## src/rtl/smartnic_250mhz_pkt_arb.sv

```systemverilog
// Packet-atomic round-robin arbiter: merges NUM_IN AXI-S ingress streams onto
// one registered AXI-S egress. Once a multi-beat packet starts, its input stays
// locked until tlast so packets never interleave.
//
// state | meaning
// ------+-------------------------------------------------------------
// IDLE  | no packet in flight; grant picked round-robin among enabled
// BUSY  | multi-beat packet in flight from input 'lock'; others blocked
module smartnic_250mhz_pkt_arb #(
   parameter int NUM_IN        = 2,
   parameter int DATA_BYTE_WID = 64,
   parameter int TUSER_WID     = 48
) (
   input  logic                            aclk,
   input  logic                            aresetn,
   input  logic [NUM_IN-1:0]               s_tvalid,
   output logic [NUM_IN-1:0]               s_tready,
   input  logic [NUM_IN*DATA_BYTE_WID*8-1:0] s_tdata,
   input  logic [NUM_IN*DATA_BYTE_WID-1:0] s_tkeep,
   input  logic [NUM_IN-1:0]               s_tlast,
   input  logic [NUM_IN*TUSER_WID-1:0]     s_tuser,
   output logic                            m_tvalid,
   input  logic                            m_tready,
   output logic [DATA_BYTE_WID*8-1:0]      m_tdata,
   output logic [DATA_BYTE_WID-1:0]        m_tkeep,
   output logic                            m_tlast,
   output logic [TUSER_WID-1:0]            m_tuser,
   output logic [2:0]                      m_tid,
   input  logic [NUM_IN-1:0]               in_enable,
   output logic [NUM_IN*32-1:0]            pkt_cnt,
   output logic                            busy
);

   localparam int IDX_W = (NUM_IN > 1) ? $clog2(NUM_IN) : 1;
   localparam int DW    = DATA_BYTE_WID * 8;

   typedef enum logic {
      IDLE = 1'b0,
      BUSY = 1'b1
   } state_t;

   state_t             state, state_nxt;
   logic [IDX_W-1:0]   rr_ptr, rr_ptr_nxt;
   logic [IDX_W-1:0]   lock, lock_nxt;
   logic [IDX_W-1:0]   grant, sel;
   logic               grant_vld, sel_vld;
   logic               stage_ready, accept, sel_last;
   logic [NUM_IN-1:0]  req, ready_int;
   logic [NUM_IN*32-1:0] cnt_q;

   assign stage_ready = !m_tvalid || m_tready;
   assign req         = s_tvalid & in_enable;
   assign busy        = (state == BUSY);
   assign pkt_cnt     = cnt_q;

   // Round-robin search starting just after the last winner; the nearest
   // requester is visited last so it overrides farther ones.
   always_comb begin : grant_search
      logic [IDX_W-1:0] idx;
      idx       = '0;
      grant     = '0;
      grant_vld = 1'b0;
      for (int k = NUM_IN; k >= 1; k--) begin
         idx = IDX_W'((int'(rr_ptr) + k) % NUM_IN);
         if (req[idx]) begin
            grant     = idx;
            grant_vld = 1'b1;
         end
      end
   end

   // Select the serving input and open only its ready; while BUSY the locked
   // input is served regardless of its enable so the packet always completes.
   always_comb begin
      sel       = (state == BUSY) ? lock : grant;
      sel_vld   = (state == BUSY) || grant_vld;
      ready_int = '0;
      if (sel_vld) ready_int[sel] = stage_ready;
      accept    = sel_vld && stage_ready && s_tvalid[sel];
      sel_last  = s_tlast[sel];
   end

   // Ready is held low while reset is asserted.
   assign s_tready = aresetn ? ready_int : '0;

   // Next-state, round-robin pointer and lock update.
   always_comb begin
      state_nxt  = state;
      rr_ptr_nxt = rr_ptr;
      lock_nxt   = lock;
      case (state)
         IDLE: begin
            if (accept) begin
               if (sel_last) begin
                  rr_ptr_nxt = grant;
               end else begin
                  lock_nxt  = grant;
                  state_nxt = BUSY;
               end
            end
         end
         BUSY: begin
            if (accept && sel_last) begin
               rr_ptr_nxt = lock;
               state_nxt  = IDLE;
            end
         end
         default: state_nxt = IDLE;
      endcase
   end

   // Arbitration state registers; rr_ptr starts at the last input so input 0 wins first.
   always_ff @(posedge aclk or negedge aresetn) begin
      if (!aresetn) begin
         state  <= IDLE;
         rr_ptr <= IDX_W'(NUM_IN - 1);
         lock   <= '0;
      end else begin
         state  <= state_nxt;
         rr_ptr <= rr_ptr_nxt;
         lock   <= lock_nxt;
      end
   end

   // Egress register stage: load on accept, drop valid once the beat is taken.
   always_ff @(posedge aclk or negedge aresetn) begin
      if (!aresetn) begin
         m_tvalid <= 1'b0;
         m_tdata  <= '0;
         m_tkeep  <= '0;
         m_tlast  <= 1'b0;
         m_tuser  <= '0;
         m_tid    <= '0;
      end else if (accept) begin
         m_tvalid <= 1'b1;
         m_tdata  <= s_tdata[sel*DW +: DW];
         m_tkeep  <= s_tkeep[sel*DATA_BYTE_WID +: DATA_BYTE_WID];
         m_tlast  <= sel_last;
         m_tuser  <= s_tuser[sel*TUSER_WID +: TUSER_WID];
         m_tid    <= 3'(sel);
      end else if (m_tready) begin
         m_tvalid <= 1'b0;
      end
   end

   // Per-input packet counters, bumped when a tlast beat is accepted (wrapping).
   always_ff @(posedge aclk or negedge aresetn) begin
      if (!aresetn) begin
         cnt_q <= '0;
      end else if (accept && sel_last) begin
         cnt_q[sel*32 +: 32] <= cnt_q[sel*32 +: 32] + 32'd1;
      end
   end

endmodule

```

## config.mk

```make
export PLATFORM = ihp-sg13g2
export DESIGN_NAME = smartnic_250mhz_pkt_arb
export DESIGN_NICKNAME = d
export VERILOG_FILES = /design/src/rtl/smartnic_250mhz_pkt_arb.sv
export SDC_FILE = /design/constraint.sdc
export NUM_CORES = 2
export LEC_CHECK = 0
export BUFFER_PORTS_ARGS = -buffer_cell sg13g2_buf_2
export CORE_AREA = 25 25 638 641
export DETAILED_ROUTE_END_ITERATION = 8
export DIE_AREA = 0 0 663 666
export REMOVE_ABC_BUFFERS = 1
export SYNTH_ARGS = -nofsm -noshare
export SYNTH_HDL_FRONTEND = slang
export SYNTH_SLANG_ARGS = --single-unit
export TNS_END_PERCENT = 30
```

## constraint.sdc

```tcl
create_clock -name aclk -period 1.9 [get_ports aclk]
set_input_delay 0.475 -clock aclk [delete_from_list [all_inputs] [get_ports aclk]]
set_output_delay 0.475 -clock aclk [all_outputs]
set_load 0.05 [all_outputs]
```

Yosys cells after proc, flatten, opt, wreduce, memory -nomap -nowiden
Cells that the tools add are included.
- $add $sub $neg: 4
- multipliers: 1
- equality and inequality tests: 3
- reduce and logical (&&, ||, !) cells: 10
- shift operators: 6
- bitwise operators: 4
- muxes and demuxes: 28
- $lt $le $gt $ge: 4
- operators with widths (kind ; number):
    indexed part select 1024 x 11 -> 512 bit ; 1
    indexed part select 128 x 8 -> 64 bit ; 1
    indexed part select 96 x 8 -> 48 bit ; 1
    bitwise mux 64 bit ; 1
    variable shift 32 x 34 -> 64 bit (first input constant) ; 1
    indexed part select 32 x 34 -> 64 bit ; 1
    indexed part select 64 x 7 -> 32 bit ; 1
    negator 6 -> 34 bit ; 1
    adder 32 x 1 -> 32 bit (second input constant) ; 1
    two-way mux 1 bit ; 22
    < comparator 1 x 2 -> 1 bit (second input constant) ; 3
    AND reduction 3 bit ; 2
    bitwise AND 2 bit ; 2
    logical AND 1 bit ; 4
    two-way mux 2 bit ; 2
    != test 2 bit (second input constant) ; 2
    one-hot mux 1 bit (2 select lines) ; 2
    multiplier 1 x 2 -> 3 bit (second input constant) ; 1
    adder 1 bit (second input constant) ; 2
    logical OR 1 bit ; 2
    != test 2 x 1 -> 1 bit (second input constant) ; 1
    inverter 1 bit ; 2
    nonzero test 2 bit ; 1
    demux 1 bit (select 1 bit) ; 1
    other kinds (2) ; 2
- logic and storage cells: 70
- register bits: 694

Logic depth before layout (Yosys ltp)
- word-level depth: 13
- depth in mapped cells: 11

Worst setup path after synthesis
OpenSTA, ideal clock, no wires.
- kind: input to output
- start point: input port s_tvalid[0]
- end point: output port s_tready[0]
- setup slack: -0.130 ns
- data arrival time: 1.555 ns
- cell stages on the path: 10
- path through: buf_2 nand3b_1 and4_1 buf_4 nor2_1 buf_2 buf_8 buf_8 buf_4 and3_1
- longest elaborated chain between the ends: 13
- ends and longest elaborated chain (item ; RTL line ; RTL):
    start: declaration ; 16 ; input logic [NUM_IN-1:0] s_tvalid,
    bitwise AND 2 bit (*) ; 52 ; assign req = s_tvalid & in_enable;
    two-way mux 1 bit (implied by the code) (2 in a row) ; 65 ; if (req[idx]) begin
    two-way mux 1 bit (2 in a row) ; 65 ;
    two-way mux 1 bit ; 75 ; sel = (state == BUSY) ? lock : grant;
    < comparator 1 x 2 -> 1 bit (implied by the code) / >= comparator 1 bit (equally long branches) ; 78 ; if (sel_vld) ready_int[sel] = stage_ready;
    logical AND 1 bit (implied by the code) ; 78 ;
    two-way mux 1 bit (implied by the code) ; 78 ;
    demux 1 bit (select 1 bit) ; 78 ;
    bitwise AND 2 bit (no line) ; -- ;
    two-way mux 2 bit (*) ; 78 ;
    two-way mux 2 bit (*) ; 84 ; assign s_tready = aresetn ? ready_int : '0;
    end: declaration ; 17 ; output logic [NUM_IN-1:0] s_tready,
Mark *: on every way between the ends. The rest lies on a longest branch, timed or not. The select of a mux whose other input is x is not followed.

Final worst setup path
- start point: input port in_enable[0]
- end point: output port s_tready[0]
- longest elaborated chain between the ends: 13
- ends and longest elaborated chain (item ; RTL line ; RTL):
    start: declaration ; 29 ; input logic [NUM_IN-1:0] in_enable,
    bitwise AND 2 bit (*) ; 52 ;
    two-way mux 1 bit (implied by the code) (2 in a row) ; 65 ;
    two-way mux 1 bit (2 in a row) ; 65 ;
    two-way mux 1 bit ; 75 ;
    < comparator 1 x 2 -> 1 bit (implied by the code) / >= comparator 1 bit (equally long branches) ; 78 ;
    logical AND 1 bit (implied by the code) ; 78 ;
    two-way mux 1 bit (implied by the code) ; 78 ;
    demux 1 bit (select 1 bit) ; 78 ;
    bitwise AND 2 bit (no line) ; -- ;
    two-way mux 2 bit (*) ; 78 ;
    two-way mux 2 bit (*) ; 84 ;
Marks and branches as above.

==> flow_metrics.tcl <==
set metrics [dict create \
    globalRoute.totalOverflow 0 \
    antenna_left 0 \
    drv_fanout 1 \
    cts_sinks 694 \
    worst_pin_slew_ns 0.309 \
    clock_skew_ns 0.0172 \
    finalSetupViolCount 0 \
    routedWlPerCell_um 74.2 \
    crit_arrival_ns 1.32 \
    antenna_found_initial 146 \
    grt_pass1_vias 32100 \
    chipWidth_um 663 \
    synth_top_cell_by_area "dfrbpq_1" \
    endpoint_kind "output port" \
    track_usage 0.0994 \
    worstSetupStartpointType "input pin" \
    synthToLayoutAreaGrowth_pct 43.2 \
    relSlewSlack 0.877 \
    grt_start_max_net_pins 17 \
    std_cell_rows 162 \
    min_to "pkt_cnt[31]" \
    synth_top_flop_cell "dfrbpq_1" \
    yosys-top-cells-count "1253 x mux2_1, 694 x dfrbpq_1, 70 x buf_8, 61 x buf_4, 45 x xnor2_1" \
    synth_most_common_cell "mux2_1" \
    r2r_slack_ns 0.17 \
    synth_area_leaders "dfrbpq_1 54%, mux2_1 36%, buf_8 2.6%" \
    yosysWarningCount 1 \
    synth.distinct_cells 32 \
    drive_gt1_frac 0.498 \
    portBuffers 1950 \
    critPathRequiredTime_ns 1.42 \
    clk_pin_slew_ns 0.03 \
    post-dp-hpwl_um 324000 \
    clock_latency_ns 0.39 \
    place_inst 4638 \
    taps 0 \
    clock-root-buffer "buf_16" \
    routed_via_density 6.27 \
    holdBufCountCts 0 \
    synthCells 2389 \
    syn-cell-area_um2 62400 \
    max_freq_mhz 558 \
    fin_nets 6013 \
    synth_seq_cells 694 \
    cts_buffers 104 \
    ctsHtreeMaxLevel 4 \
    die_y_um 666 \
    netlist.area_leader.share 0.545 \
    rsz0062_at_grt "true" \
    yosysSeqAreaShare 0.545 \
    fin_crit_ns 1.79 \
    path_max_fanout 4 \
    fp.dieArea_um2 442000 \
    critPathKind "input pin to output port" \
    syn_avg_cell_area_um2 26.1 \
    start_util 0.166 \
    post-route-period-util 0.943 \
    violations "fanout limit" \
    fin_cells 4796 \
    peakVddDrop_uv 24500 \
    hold_depth 1 \
    r2r_cells 10 \
    hold_ws_ns 0.284 \
    vias 30100 \
    hold_violations 0 \
    drtIter0Drc 2053 \
    cts_tree "done" \
    cap_violations 0 \
    hold_class "register to register" \
    p_per_area_nw_per_um2 903 \
    gp_congestion 0.689 \
    reg2reg_to "pkt_cnt[57]" \
    core_area_um2 375000 \
    drtPass1Iterations 5 \
    hold_path_startpoint "pkt_cnt[31]" \
    clk_path_buf_depth 3 \
    ioPinCount 1953 \
    timing.final.max_slew_violations 0 \
    r2r-start "rr_ptr" \
    grt_first_pass_wirelength_um 432000 \
    wirelength_um 356000 \
    p_leak_uw 18.6 \
    status "finished with violations" \
    drcViolationCount 0 \
]
## power breakdown
group	switching (µW)	total [µW]	internal, µW
logic	20800	35100	14200
clock network	4800	13500	8630
registers	3080	32200	29100
## sequential cells by signal, indices dropped and copies added, names as in the netlist
| register | cells |
|---|---|
| rr_ptr | 1 |
| m_tlast | 1 |
| m_tvalid | 1 |
| m_tid | 1 |
| m_tuser | 48 |
| lock | 1 |
| m_tkeep | 64 |
| busy | 1 |
| pkt_cnt | 64 |
| m_tdata | 512 |
## cell families after synthesis
logic type                after synthesis  share of synthesized area
muxes                                1253                      0.364
DFF                                   694                      0.545
buffers and inverters                 204                     0.0498
and+or+nand+nor                       145                     0.0219
xor gates and xnor gates               62                     0.0144
AOI/OAI and AO/OA                      30                    0.00494
other                                   1                   0.000116
## cell type report
class	count	area (µm²)
tie	2	14.5
clock inverter	2	10.9
sequential	694	34000
inverter	15	83.5
fill	25400	286000
antenna	31	169
multi-input combinational	1490	25300
clock buffer	113	5130
timing repair buffer	2449	24600
## layout by cell type (no fill, tap or decap), types with 3 or more instances in the layout
cell | synthesis | final
nor4_1 | 4 | 4
and4_1 | 6 | 6
antennanp | 0 | 31
and2_1 | 9 | 8
mux2_1 | 1253 | 1253
inv_1 | 15 | 16
nand2b_1 | 3 | 3
a22oi_1 | 3 | 3
o21ai_1 | 13 | 13
xor2_1 | 17 | 17
nor3_1 | 9 | 9
buf_2 | 37 | 2054
dfrbpq_1 | 694 | 692
buf_16 | 0 | 130
nand3b_1 | 4 | 4
nor2_1 | 18 | 16
buf_1 | 21 | 200
buf_8 | 70 | 133
a21oi_1 | 7 | 7
nor4_2 | 4 | 4
a21o_1 | 4 | 4
nand2_1 | 42 | 42
xnor2_1 | 45 | 45
nand3_1 | 19 | 19
buf_4 | 61 | 45
nand4_1 | 20 | 20
## metrics by stage
| stage | power (µW) | setup slack [ns] | TNS (ns) | util | instance area (µm²) |
|---|---|---|---|---|---|
| floorplan | 48300 | -20.78 | - | - | 59400 |
| global placement | 67000 | -0.391 | -158.97 | 0.223 | 83700 |
| detailed placement | 67300 | -0.677 | -173.58 | 0.223 | 83800 |
| CTS | 80900 | -0.109 | -0.249 | 0.237 | 89000 |
| global route | 83300 | -0.215 | -0.488 | 0.238 | 89300 |
| finish | 80700 | 0.109 | 0 | 0.238 | 89400 |
## worst max-delay path by stage
stage	startpoint	endpoint	slack [ns]
2_1_floorplan	in_enable[0]	s_tready[0]	-20.78
3_3_place_gp	in_enable[0]	m_tdata[370]	-0.39
3_5_place_dp	in_enable[0]	m_tuser[37]	-0.68
4_1_cts	rr_ptr	s_tready[0]	-0.11
5_1_grt	busy	s_tready[1]	-0.22
6_report	in_enable[0]	s_tready[0]	0.11
## layer usage
layer / up-vias / global-route usage / part of all wire / wire, µm
Metal3: 921 / 0.168 / 0.46 / 165000
Metal2: 15000 / 0.227 / 0.50 / 179000
Metal1: 14000 / - / - / -
Metal5: - / 0.00270 / 0.0054 / 1920
Metal4: 160 / 0.00582 / 0.027 / 9490
## critical path: stages
cell,delay [ns]
buf_2,0.10
nand3b_1,0.12
and4_1,0.13
nor2_2,0.08
buf_8,0.10
buf_16,0.07
and3_1,0.14
buf_8,0.10
## what timing repair did
item | in CTS | in global routing
setup buffers | 8 | 5
gates cloned | 0 | 0
setup endpoints to repair | 137 | 166
gates resized for setup | 23 | 17
endpoints found under the hold margin | 0 | 0
pin swaps | 4 | 2
No activity file was read; power rests on OpenSTA's default activity.
